===== config.mk =====
export PLATFORM = ihp-sg13g2
export DESIGN_NAME = pcs_block_lock_ctrl
export DESIGN_NICKNAME = d
export VERILOG_FILES = /design/src/rtl/pcs_block_lock_ctrl.sv
export SDC_FILE = /design/constraint.sdc
export NUM_CORES = 1
export LEC_CHECK = 0
export BUFFER_PORTS_ARGS = -buffer_cell sg13g2_buf_2
export CAP_MARGIN = 25
export CORE_MARGIN = 20
export CORE_UTILIZATION = 46
export DETAILED_ROUTE_END_ITERATION = 6
export GPL_TIMING_DRIVEN = 0
export PLACE_DENSITY = 0.66
export SLEW_MARGIN = 20
export SYNTH_ARGS = -nofsm -noshare
export SYNTH_HDL_FRONTEND = slang
export SYNTH_SLANG_ARGS = --single-unit

===== constraint.sdc =====
create_clock -name i_clk -period 2.1 [get_ports i_clk]
set_input_delay 0.21 -clock i_clk [delete_from_list [all_inputs] [get_ports i_clk]]
set_output_delay 0.21 -clock i_clk [all_outputs]
set_load 0.005 [all_outputs]

===== src/rtl/pcs_block_lock_ctrl.sv =====
// pcs_block_lock_ctrl: 64b/66b RX block lock; in i_sync_hdr/i_hdr_valid, out o_slip pulse, o_block_lock, saturating o_slip_count
module pcs_block_lock_ctrl #(
    parameter int SH_CNT_MAX  = 64,
    parameter int INVALID_MAX = 16,
    parameter int SLIP_WAIT   = 32,
    parameter int CNT_W       = 16
) (
    input  logic             i_clk,
    input  logic             i_reset_n,
    input  logic [1:0]       i_sync_hdr,
    input  logic             i_hdr_valid,
    output logic             o_slip,
    output logic             o_block_lock,
    output logic [CNT_W-1:0] o_slip_count
);
    localparam int SH_W  = $clog2(SH_CNT_MAX + 1);
    localparam int INV_W = $clog2(INVALID_MAX + 1);
    localparam int WT_W  = $clog2(SLIP_WAIT + 1);
    typedef enum logic [1:0] {TEST_SH, SLIP, SLIP_WT} state_t;
    state_t           state, state_nxt;
    logic [SH_W-1:0]  sh_cnt, sh_cnt_nxt, sh_nxt;
    logic [INV_W-1:0] inv_cnt, inv_cnt_nxt, inv_nxt;
    logic [WT_W-1:0]  wt_cnt, wt_cnt_nxt;
    logic [CNT_W-1:0] slip_count_nxt;
    logic             slip_nxt, lock_nxt, invalid;
    assign invalid = i_sync_hdr[1] ~^ i_sync_hdr[0];
    assign sh_nxt  = sh_cnt + 1'b1;
    assign inv_nxt = inv_cnt + INV_W'(invalid);
    always_comb begin
        state_nxt      = state;
        sh_cnt_nxt     = sh_cnt;
        inv_cnt_nxt    = inv_cnt;
        wt_cnt_nxt     = wt_cnt;
        slip_nxt       = 1'b0;
        lock_nxt       = o_block_lock;
        slip_count_nxt = o_slip_count;
        case (state)
            TEST_SH: if (i_hdr_valid) begin
                if (invalid && (inv_nxt == INV_W'(INVALID_MAX) || !o_block_lock)) begin
                    lock_nxt    = 1'b0;
                    slip_nxt    = 1'b1;
                    sh_cnt_nxt  = '0;
                    inv_cnt_nxt = '0;
                    state_nxt   = SLIP;
                end else if (sh_nxt == SH_W'(SH_CNT_MAX)) begin
                    sh_cnt_nxt  = '0;
                    inv_cnt_nxt = '0;
                    lock_nxt    = o_block_lock | (inv_nxt == '0);
                end else begin
                    sh_cnt_nxt  = sh_nxt;
                    inv_cnt_nxt = inv_nxt;
                end
            end
            SLIP: begin
                slip_count_nxt = &o_slip_count ? o_slip_count : o_slip_count + 1'b1;
                wt_cnt_nxt     = WT_W'(SLIP_WAIT - 1);
                state_nxt      = SLIP_WT;
            end
            SLIP_WT: begin
                wt_cnt_nxt = wt_cnt - 1'b1;
                state_nxt  = (wt_cnt <= WT_W'(1)) ? TEST_SH : SLIP_WT;
            end
            default: state_nxt = TEST_SH;
        endcase
    end
    always_ff @(posedge i_clk) begin
        if (!i_reset_n) begin
            state        <= TEST_SH;
            sh_cnt       <= '0;
            inv_cnt      <= '0;
            wt_cnt       <= '0;
            o_slip       <= 1'b0;
            o_block_lock <= 1'b0;
            o_slip_count <= '0;
        end else begin
            state        <= state_nxt;
            sh_cnt       <= sh_cnt_nxt;
            inv_cnt      <= inv_cnt_nxt;
            wt_cnt       <= wt_cnt_nxt;
            o_slip       <= slip_nxt;
            o_block_lock <= lock_nxt;
            o_slip_count <= slip_count_nxt;
        end
    end
endmodule


; Word-level counts from Yosys, hierarchy flattened
; Cells that the tools add are included.
[classes]
n_addsub = 4
mul = 0
n_div = 0
order_cmp = 1
eq_ne = 6
shift = 0
muxes = 12
n_bitwise = 3
n_reduce_logical = 13
[op_table]
columns = cell, count
row1 = $add 16x1->16 const B, 1
row2 = $reduce_and 16->1, 1
row3 = $mux 7, 2
row4 = $pmux 6 s2, 1
row5 = $mux 5, 2
row6 = $add 7x1->7 const B, 1
row7 = $eq 7x7->1 const B, 1
row8 = $le 6x1->1 const B, 1
row9 = $mux 2, 3
row10 = $pmux 2 s3, 1
row11 = $reduce_and 2->1, 3
row12 = $reduce_and 3->1, 2
row13 = $sub 6x1->6 const B, 1
row14 = $add 5x1->5, 1
row15 = $eq 5x5->1 const B, 1
row16 = $logic_not 5->1, 1
row17 = $ne 2x2->1 const B, 2
row18 = $reduce_bool 2->1, 2
row19 = $mux 1, 3
row20 = $eq 2x1->1 const B, 1
row21 = $eq 2x2->1 const B, 1
row22 = $logic_not 2->1, 1
row23 = $logic_and 1x1->1, 1
row24 = $logic_not 1->1, 1
row25 = other kinds (4), 4
[totals]
reg_bits = 38
latch_bits = 0
ramBits = 0
rom_bits = 0
in_bits = 5
n_memories = 0

; Longest topological paths before layout
; Gate-level depths: netlist of the first run.
[logic_depth]
depth_word = 8
depth_mapped = 7

; Worst setup path before layout of the first run
; Ideal clock, no wire load.
[synth_path]
path_kind = register -> register
from = register o_slip_count[11]
to = register o_slip_count[2]
setup_time_ps = 126
arrival_time_ps = 987
slack_ps = 987
path_stages_with_launch = 6
period_less_slack_ps = 1113
path_cell_list = dfrbpq_1 nand4_1 nor4_2 a21oi_2 a21o_1 a21oi_1
[synth_between]
elab_chain_len = 3
[synth_lines]
columns = item, line
row1 = from (decl), 14  ; output logic [CNT_W-1:0] o_slip_count
row2 = from (signal assigned), 82  ; o_slip_count <= slip_count_nxt;
row3 = $reduce_and 16->1, 55  ; slip_count_nxt = &o_slip_count ? o_slip_count : o_slip_count + 1'b1;
row4 = $not 1->1 (no source line), --
row5 = $reduce_and 2->1 (no source line), --
; No other way between the ends.
; A chain may end at the register's enable or synchronous reset.

; Worst setup path in the final report of the first run
[layout_path]
from = register state[0]
to = register o_slip_count[9]
[layout_between]
elab_chain_len = 2
[layout_lines]
columns = item, line
row1 = from (decl), 20  ; state_t state, state_nxt;
row2 = from (signal assigned), 76  ; state <= state_nxt;
row3 = $eq 2x1->1, 37  ; case (state)
row4 = $reduce_and 2->1 (no source line), --
; No other way between the ends.

==> results of run 1 <==
-- area by class of cell --
cell class / count / area, µm² / area share, %
Multi-Input combinational cell: 170 / 1680 / 38.9
Timing Repair Buffer: 28 / 243 / 5.63
Sequential cell: 38 / 1860 / 43.1
Tie cell: 38 / 276 / 6.39
Clock inverter: 2 / 10.9 / 0.252
Clock buffer: 9 / 131 / 3.03
Inverter: 10 / 54.4 / 1.26
Buffer: 6 / 59.9 / 1.39
-- cells by family after synthesis --
family | count (synthesis)
xor gates and xnor gates | 17
and+or+nand+nor | 112
buffers and inverters | 16
other | 1
muxes | 1
DFF | 38
AOI/OAI and AO/OA | 40
-- per-stage QoR --
step | cells | total power (W) | area (µm²) | utilization (%)
detailed placement | 290 | 0.00113 | 4170 | 56.5
global route | 301 | 0.00148 | 4320 | 58.5
finish | 301 | 0.00143 | 4320 | 58.5
floorplan | 262 | 0.00110 | 3930 | -
CTS | 301 | 0.00144 | 4320 | 58.5
global placement | 284 | 0.00112 | 4130 | 55.9
-- sequential cells by signal, indices dropped and copies added (netlist names) --
register      count
o_slip_count     16
sh_cnt            7
wt_cnt            6
inv_cnt           5
state             2
o_block_lock      1
o_slip            1
-- cell usage in the layout (no fill, tap or decap) --
| cell | instances |
|---|---|
| a21o_1 | 2 |
| a21oi_1 | 14 |
| a21oi_2 | 1 |
| a221oi_1 | 5 |
| a22oi_1 | 3 |
| and2_1 | 13 |
| and3_1 | 2 |
| and4_1 | 2 |
| buf_1 | 11 |
| buf_2 | 22 |
| buf_4 | 9 |
| buf_8 | 1 |
| dfrbpq_1 | 38 |
| inv_1 | 12 |
| mux2_1 | 1 |
| nand2_1 | 20 |
| nand2b_1 | 3 |
| nand3_1 | 10 |
| nand3b_1 | 4 |
| nand4_1 | 7 |
| nor2_1 | 31 |
| nor2b_1 | 3 |
| nor2b_2 | 1 |
| nor3_1 | 8 |
| nor4_1 | 3 |
| nor4_2 | 2 |
| o21ai_1 | 15 |
| or2_1 | 2 |
| or3_1 | 1 |
| tiehi | 38 |
| xnor2_1 | 9 |
| xor2_1 | 8 |
-- worst paths after layout --
check,startpoint,end,slack (ns),cells past startpoint
setup / recovery,state[0],o_slip_count[9],0.55,8
hold / removal,i_reset_n,o_slip_count[10],0.27,4
setup reg to reg,state[0],o_slip_count[9],0.55,8
hold reg to reg,sh_cnt[6],sh_cnt[6],0.30,2
-- worst reg2reg max path: cells and delay by family, from the launching register on --
| kind | cells | stage delay (ns) |
|---|---|---|
| AND/OR/NAND/NOR | 4 | 0.73 |
| buffers and inverters | 3 | 0.39 |
| flip-flops | 1 | 0.20 |
| XOR/XNOR | 1 | 0.13 |
-- routing by layer --
metal / track usage (%) / vias up / wire, µm
Metal1: - / 926 / -
Metal2: 12.5 / 690 / 3180
Metal3: 8.39 / 6 / 2520
Metal4: 0 / 0 / 26
Metal5: 0 / - / 0
-- power groups by stage --
stage	Sequential [W]	Combinational, W	Clock [W]
floorplan	0.00103	0.0000718	0
global placement	0.00103	0.0000914	0
detailed placement	0.00103	0.0000952	0
CTS	0.00102	0.0000956	0.000330
global route	0.00102	0.000109	0.000354
finish	0.00102	0.0000960	0.000317
==> results.json, run 1 <==
{
  "outcome": "completed",
  "netSwitchingFraction_pct": 16.0,
  "fin_crit_sh_pct": 73.7,
  "drive_gt1_share_pct": 12.0,
  "p_int_w": 0.00120,
  "fin_worst_skew_ns": 0.00535,
  "grt_overflow": 0,
  "dieArea_um2": 16700,
  "hold_buffers": 0,
  "ys_ff_latch": 38,
  "yosysSeqAreaShare_pct": 50.8,
  "cts_setup_buffers": 0,
  "cp_slowest_cell": "nand4_1",
  "cts.sinks": 38,
  "synth_cells": 225,
  "yosysUniqueCellTypes": 30,
  "worstSkewPairLatency_ns": 0.22,
  "setup_tns_ns": 0,
  "synth-compound-area-share_pct": 11.1,
  "cp_data_required_time_ns": 2.21,
  "synth_comb_area_leader": "simple AND/OR/NAND/NOR gates",
  "setup_violations": 0,
  "antenna_found_initial": 0,
  "synth_top_area_share_pct": 50.8,
  "yosys.area.top_type": "dfrbpq_1",
  "cts_tree": "built",
  "hold_path.class": "input pin to register",
  "syn_to_final_growth_pct": 17.8,
  "clkTransAtPathRegs_ns": 0.04,
  "cpMostUsedCell": "buf_1",
  "routabilityCongestion": 0.512,
  "cp-start-kind": "register",
  "worst-setup-path-type": "register to register",
  "die_y_um": 129,
  "synth_simple_gate_area_share_pct": 27.5,
  "slew_headroom_pct": 85.9,
  "grt_pass1_vias": 1605,
  "core_um2": 7380,
  "clockPowerShare_pct": 22.2,
  "crit_path_end_kind": "register",
  "portBuffers": 22,
  "comb_power_share_pct": 6.7,
  "yosysWarnings": 1,
  "synth_ff_type": "dfrbpq_1",
  "fin_nets": 306,
  "clockBufferDepth": 2,
  "synthTopCellsByCount": "dfrbpq_1 (38), nor2_1 (31), nand2_1 (20), o21ai_1 (15), a21oi_1 (14)",
  "tightest_slew_ns": 0.353,
  "place_ws_ns": 0.578,
  "grtUsageTotal_pct": 5.12,
  "n_tap_cell": 0,
  "num_vias": 1622,
  "firstDrtPassIters": 4,
  "arrival_ns": 1.66,
  "maxSlewViolCount": 0,
  "fill_cells": 422,
  "crit_family": "simple AND/OR/NAND/NOR gates",
  "rows": 22,
  "leakage_nw": 205,
  "cts_resized": 0,
  "slowest_delay_ns": 0.32,
  "wl_um": 5730,
  "syn_area_um2": 3660,
  "syn_area_per_cell_um2": 16.3,
  "sequentialPowerShare_pct": 71.1,
  "ir_drop_uv": 4400,
  "grt_pass1_wl_um": 9290,
  "crit_chain": "buf_8, buf_1, nor2b_2, buf_1, nand4_1, nor4_1, xnor2_1, nor2_1",
  "drv_fanout": 0,
  "worst_slack_ns": 0.552,
  "die_w_um": 129,
  "cts-root-buf": "buf_4",
  "fin_crit_ns": 1.55,
  "path_buf_inv": 3,
  "vias_per_cell": 5.39,
  "cts_htree_levels": 3,
  "critPathMaxFanout": 8,
  "p_sw_w": 0.000229,
  "n_antenna_cell": 0,
  "finalHoldViolCount": 0,
  "ant_nets": 0,
  "synth_xor_area_share_pct": 6.74,
  "cts_inserted_buffers": 9,
  "synth.most_common_cell": "dfrbpq_1",
  "wl_per_cell_um": 19.0,
  "muxShareOfSynthArea_pct": 0.495,
  "io_pins": 23,
  "fmax_mhz": 646,
  "synth_area_leaders": "dfrbpq_1 (51%), nor2_1 (6.1%), nand2_1 (4.0%)",
  "max-cap-violations": 0,
  "start_util_pct": 49.6,
  "dp_hpwl_um": 4490,
  "rsz0062_at_grt": "false",
  "drtIter0Drc": 59,
  "drc": 0,
  "hold-worst-slack_ns": 0.268,
  "grt_max_degree": 9,
  "power.density_nw_per_um2": 332
}
No activity file was read; power rests on OpenSTA's default activity.
==> run 2, diff against run 1 <==
Settings changed: ABC_AREA set to 1, PLACE_DENSITY 0.66 to 0.69.
Clock period 2.1 ns to 1.3 ns, I/O delays scaled along.
==> run 2 against run 1 <==
  * The run now ends with negative setup slack unresolved
  * Critical path depth rose by 5
  * First-iteration DRC count up 78%
  * Sequential cell count is the same
  * Utilization increased by 6.9 points
  * Setup slack worse by 0.83 ns
  * Critical endpoint is now o_slip_count[4]
  * Largest cell class unchanged
  * Largest power group unchanged
  * Highest routed layer is now Metal5
==> results.json, run 2 <==
{
  "outcome": "finished with violations",
  "violations": "negative setup slack",
  "synth_cells": 247,
  "routed-wl-metal3_um": 2680,
  "min_from": "i_reset_n",
  "max-cap-violations": 0,
  "grt_pass1_wl_um": 11700,
  "reg_top3": "o_slip_count: 16 flops, sh_cnt: 7 flops, wt_cnt: 6 flops",
  "dr_wl_metal4_um": 295,
  "yosysUniqueCellTypes": 27,
  "die_w_um": 130,
  "r2r_end": "o_slip_count[4]",
  "drtIter0Drc": 105,
  "comb_power_share_pct": 10.5,
  "fin_nets": 377,
  "arrival_ns": 1.68,
  "worst_slack_ns": -0.274,
  "fill_cells": 389,
  "syn_area_um2": 3710,
  "syn_area_per_cell_um2": 15.0,
  "drive_gt1_share_pct": 26.8,
  "hold_depth": 3,
  "setup_violations": 29,
  "synthTopCellsByCount": "nand2_1 (40), dfrbpq_1 (38), nor2_1 (37), a21oi_1 (24), inv_1 (22)",
  "yosysWarnings": 1,
  "largest_reg_flops": 16,
  "ir_drop_uv": 10100,
  "dieArea_um2": 16900,
  "placed_cell_area_um2": 4250,
  "yosysSeqAreaShare_pct": 50.1,
  "cts_tree": "built",
  "wl_metal2_um": 4200,
  "antenna_found_initial": 0,
  "cp_data_required_time_ns": 1.41,
  "cp_slowest_cell": "dfrbpq_2",
  "cts.sinks": 38,
  "synth_top_area_share_pct": 50.1,
  "crit_path_end_kind": "register",
  "crit_family": "simple AND/OR/NAND/NOR gates",
  "fmax_mhz": 635,
  "final_cell_area_um2": 5070,
  "critPathMaxFanout": 8,
  "cts-root-buf": "buf_4",
  "power.density_nw_per_um2": 499,
  "grt_max_degree": 9,
  "num_vias": 1943,
  "regMostFlops": "o_slip_count",
  "synth_ff_type": "dfrbpq_1",
  "post-route-util_pct": 65.3,
  "die_y_um": 130,
  "drv_fanout": 0,
  "cts_inserted_buffers": 9,
  "worstRegToRegCells": 13,
  "crit_chain": "nand2_2, nor3_2, nand4_1, nor3_2, nand4_1, nor3_2, nand3_1, buf_4, buf_8, buf_16, nand3_1, nand2_1, nor2_1",
  "wl_um": 7190,
  "clkTransAtPathRegs_ns": 0.04,
  "hold_path.class": "input pin to register",
  "worstSkewPairLatency_ns": 0.24,
  "slowest_delay_ns": 0.20,
  "grt_overflow": 0,
  "io_pins": 23,
  "final_cell_mix": "buf_1 (49), tiehi (38), buf_2 (32), dfrbpq_1 (32), nand2_1 (29)",
  "routabilityCongestion": 0.499,
  "grtUsageTotal_pct": 6.15,
  "dp_hpwl_um": 4580,
  "hold_buffers": 0,
  "hold_end": "o_slip_count[8]",
  "crit_cells": 13,
  "fin_worst_skew_ns": 0.00757,
  "n_antenna_cell": 0,
  "sequentialPowerShare_pct": 66.2,
  "ys_ff_latch": 38,
  "synth_area_leaders": "dfrbpq_1 (50%), nand2_1 (7.8%), nor2_1 (7.2%)",
  "ant_nets": 0,
  "cpMostUsedCell": "nor3_2",
  "firstDrtPassIters": 4,
  "drc": 0,
  "slew_headroom_pct": 90.2,
  "r2r-start": "o_slip_count[1]",
  "portBuffers": 22,
  "ff2ff_setup_slack_ns": -0.27,
  "finalHoldViolCount": 0,
  "start_util_pct": 47.8,
  "power.total_w": 0.00253,
  "worst-setup-path-type": "register to register",
  "yosys.area.top_type": "dfrbpq_1",
  "tightest_slew_ns": 0.245,
  "vias_per_cell": 5.15,
  "cts_htree_levels": 3,
  "rows": 23,
  "core_um2": 7760,
  "syn_to_final_growth_pct": 36.5,
  "clockBufferDepth": 2,
  "synth.most_common_cell": "nand2_1",
  "path_buf_inv": 3,
  "grt_pass1_vias": 1921,
  "fin_crit_ns": 1.57,
  "cp-start-kind": "register",
  "clockPowerShare_pct": 23.3,
  "maxSlewViolCount": 0,
  "p_sw_w": 0.000466,
  "netSwitchingFraction_pct": 18.4,
  "rsz0062_at_grt": "true",
  "wl_per_cell_um": 19.1,
  "n_tap_cell": 0,
  "fin_crit_sh_pct": 121,
  "final_common_cell": "buf_1",
  "leakage_nw": 197,
  "p_int_w": 0.00206
}
run 2: cell count changes after synthesis, sizes merged, moves of 4 or more:
cell | previous run | this run
a221oi | 5 | 1
nand2 | 20 | 42
a21oi | 15 | 24
xor2 | 8 | 2
nand4 | 7 | 3
o21ai | 15 | 7
nand3 | 10 | 21
and2 | 13 | 0
nor2 | 31 | 40
inv | 10 | 24
nor4 | 5 | 1
xnor2 | 9 | 15
run 2: power groups by stage:
stage	combinational [W]	sequential, W	clock [W]
4_1_cts	0.000227	0.00167	0.000609
6_report	0.000265	0.00168	0.000590
3_5_place_dp	0.000205	0.00170	0
3_3_place_gp	0.000195	0.00169	0
5_1_grt	0.000294	0.00168	0.000665
2_1_floorplan	0.000144	0.00169	0
run 2: per-stage QoR:
stage	worst slack, ns	TNS (ns)	instances	hold slack, ns
finish	-0.274	-4.33	377	0.101
global route	-0.400	-8.03	377	0.0786
CTS	-0.354	-5.26	384	0.0817
detailed placement	-0.781	-14.33	314	0.283
global placement	-0.559	-11.48	306	0.271
floorplan	-0.315	-4.42	284	0.216
run 2: how the worst max path moves through the flow:
stage	from	to	slack [ns]
4_1_cts	o_slip_count[0]	o_slip_count[4]	-0.35
3_5_place_dp	o_slip_count[1]	o_slip_count[9]	-0.78
3_3_place_gp	o_slip_count[1]	o_slip_count[2]	-0.56
5_1_grt	o_slip_count[1]	o_slip_count[5]	-0.40
2_1_floorplan	o_slip_count[1]	o_slip_count[9]	-0.31
6_report	o_slip_count[1]	o_slip_count[4]	-0.27
run 2: logic make-up (layout without fill, tap and decap cells):
kind of cell / Yosys count / in the layout / synth area share (%)
AO/OA/AOI/OAI: 34 / 34 / 8.65
other: 1 / 38 / 0.195
XOR/XNOR: 17 / 17 / 6.64
AND/OR/NAND/NOR: 126 / 126 / 28.2
buffers and inverters: 31 / 124 / 6.16
flip-flops: 38 / 38 / 50.1
run 2: repair_timing:
item | 4_1_cts | 5_1_grt
pin swaps | 18 | 23
hold endpoints to repair | 0 | 0
gates resized for setup | 29 | 32
setup buffers | 67 | 12
endpoints found under the setup margin | 27 | 31
run 2: layout make-up:
type | count | area [µm²] | share of cell area, %
inverter | 24 | 140 | 2.76
sequential | 38 | 1870 | 36.9
tie | 38 | 276 | 5.44
clock buffer | 14 | 167 | 3.29
buffer | 7 | 90.7 | 1.79
timing repair buffer | 77 | 733 | 14.5
clock inverter | 2 | 10.9 | 0.215
multi-input combinational | 177 | 1780 | 35.1
run 2: metal layers:
| layer | up-vias | share of wire [%] | global-route usage (%) |
|---|---|---|---|
| Metal5 | - | 0.097 | 0 |
| Metal1 | 1045 | - | - |
| Metal2 | 836 | 58 | 17.6 |
| Metal3 | 60 | 37 | 8.07 |
| Metal4 | 2 | 4.1 | 0.277 |
run 2: worst min-delay path: cells and delay by family:
family                 cells  cell delay (ns)
buffers and inverters      1             0.09
AND/OR/NAND/NOR            2             0.08
==> run 3, diff against run 2 <==
Settings changed: SETUP_SLACK_MARGIN set to 0.05.
==> run 3 against run 2 <==
  * The run still ends with negative setup slack unresolved
  * Hold slack worse by 0.0030 ns
  * Largest cell class unchanged
  * Setup slack got worse by 0.00081 ns
  * Die area stayed put
  * Critical path type unchanged
  * Via count is 5.2% lower
  * Register-to-register slack about the same
  * Critical endpoint is now o_slip_count[5]
==> results.json, run 3 (same netlist as run 2, synthesis figures left out) <==
{
  "outcome": "finished with violations",
  "violations": "negative setup slack",
  "fin_nets": 364,
  "dp_hpwl_um": 4490,
  "vias_per_cell": 5.06,
  "rsz0062_at_grt": "true",
  "cts_tree": "built",
  "drv_fanout": 0,
  "worstRegToRegCells": 14,
  "tightest_slew_ns": 0.233,
  "crit_path_end_kind": "register",
  "p_int_w": 0.00207,
  "final_cell_mix": "buf_1 (41), tiehi (38), dfrbpq_1 (32)",
  "n_antenna_cell": 0,
  "arrival_ns": 1.69,
  "fin_crit_sh_pct": 121,
  "final_common_cell": "buf_1",
  "max-cap-violations": 0,
  "clockBufferDepth": 2,
  "fill_cells": 417,
  "place_ws_ns": -0.737,
  "grt_pass1_wl_um": 10900,
  "comb_power_share_pct": 10.8,
  "ant_nets": 0,
  "critPathMaxFanout": 8,
  "slew_headroom_pct": 90.7,
  "cts_htree_levels": 3,
  "cts.sinks": 38,
  "antenna_found_initial": 0,
  "p_sw_w": 0.000463,
  "rows": 23,
  "largest_reg_flops": 16,
  "hold_depth": 3,
  "worst_slack_ns": -0.275,
  "grt_pass1_vias": 1865,
  "power.density_nw_per_um2": 509,
  "grt_max_degree": 9,
  "firstDrtPassIters": 4,
  "clkTransAtPathRegs_ns": 0.04,
  "drc": 0,
  "io_pins": 23,
  "power.total_w": 0.00253,
  "die_y_um": 130,
  "drtIter0Drc": 91,
  "regMostFlops": "o_slip_count",
  "start_util_pct": 47.8,
  "multi_input_area_um2": 1760,
  "sequentialPowerShare_pct": 66.1,
  "wl_per_cell_um": 18.4,
  "clockPowerShare_pct": 23.1,
  "dieArea_um2": 16900,
  "hold_path.class": "input pin to register",
  "reg_top3": "o_slip_count: 16 flops, sh_cnt: 7 flops, wt_cnt: 6 flops",
  "cp-start-kind": "register",
  "wl_um": 6700,
  "cts-root-buf": "buf_4",
  "netSwitchingFraction_pct": 18.3,
  "ir_drop_uv": 4160,
  "syn_to_final_growth_pct": 34.0,
  "cts_inserted_buffers": 9,
  "fmax_mhz": 635,
  "cp_data_required_time_ns": 1.41,
  "worst-setup-path-type": "register to register",
  "seqCellArea_um2": 1870,
  "grt_overflow": 0,
  "setup_violations": 23,
  "maxSlewViolCount": 0,
  "fin_crit_ns": 1.57,
  "core_um2": 7760,
  "drive_gt1_share_pct": 25.5,
  "n_tap_cell": 0,
  "portBuffers": 22,
  "die_w_um": 130,
  "leakage_nw": 198,
  "finalHoldViolCount": 0,
  "grtUsageTotal_pct": 5.67,
  "num_vias": 1842,
  "worstSkewPairLatency_ns": 0.23,
  "routabilityCongestion": 0.493,
  "fin_worst_skew_ns": 0.00481
}
[run 3: path summary, 6_finish.rpt]
| check | startpoint | slack [ns] | endpoint |
|---|---|---|---|
| setup reg to reg | o_slip_count[1] | -0.27 | o_slip_count[5] |
| setup / recovery | o_slip_count[1] | -0.27 | o_slip_count[5] |
| hold reg to reg | sh_cnt[6] | 0.28 | sh_cnt[6] |
| hold / removal | i_reset_n | 0.1 | sh_cnt[5] |
[run 3: final cells by class]
type | instances | share of cell area [%]
multi-input combinational | 177 | 35.3
buffer | 7 | 1.82
inverter | 24 | 2.95
tie | 38 | 5.54
timing repair buffer | 64 | 13.1
sequential | 38 | 37.6
clock buffer | 14 | 3.36
clock inverter | 2 | 0.219
[run 3: through the flow]
| step | util, % | TNS, ns | instances | cell area [µm²] | hold WS [ns] |
|---|---|---|---|---|---|
| 6_report | 64.1 | -3.84 | 364 | 4980 | 0.0980 |
| 5_1_grt | 64.1 | -6.67 | 364 | 4980 | 0.0907 |
| 4_1_cts | 62.4 | -5.41 | 365 | 4840 | 0.0898 |
| 3_5_place_dp | 54.9 | -13.64 | 314 | 4260 | 0.269 |
| 3_3_place_gp | 54.1 | -11.33 | 306 | 4200 | 0.271 |
| 2_1_floorplan | - | -4.44 | 284 | 4000 | 0.216 |
[run 3: worst max-delay path, cell delays in order, from the launching register on]
cell and delay (ns):
dfrbpq_2 0.19, nand2_2 0.06, nor3_2 0.10, nand4_1 0.11
buf_2 0.11, nor3_2 0.10, nand4_1 0.15, nor3_2 0.13
nand3_1 0.10, buf_4 0.10, buf_8 0.08, buf_16 0.07
nand3_1 0.04, nand2_1 0.05, nor2_1 0.06
[run 3: power groups by stage]
stage / clock network (W) / registers (W) / logic [W]
finish: 0.000586 / 0.00167 / 0.000273
global placement: 0 / 0.00169 / 0.000197
floorplan: 0 / 0.00169 / 0.000145
CTS: 0.000608 / 0.00167 / 0.000246
global route: 0.000659 / 0.00168 / 0.000306
detailed placement: 0 / 0.00169 / 0.000207
[run 3: layer usage]
layer / up-vias / wire length, µm / GRT usage, % / share of wire (%)
Metal5: - / 6 / 0 / 0.090
Metal4: 3 / 212 / 0 / 3.2
Metal2: 776 / 3970 / 16.0 / 59
Metal1: 1020 / - / - / -
Metal3: 43 / 2510 / 7.80 / 37
[run 3: repair_timing]
action / 4_1_cts / 5_1_grt
resized for setup: 27 / 25
hold buffers: 0 / 0
hold endpoints to repair: 0 / 0
setup endpoints to repair: 27 / 31
pin swaps: 17 / 28
setup buffers: 47 / 7
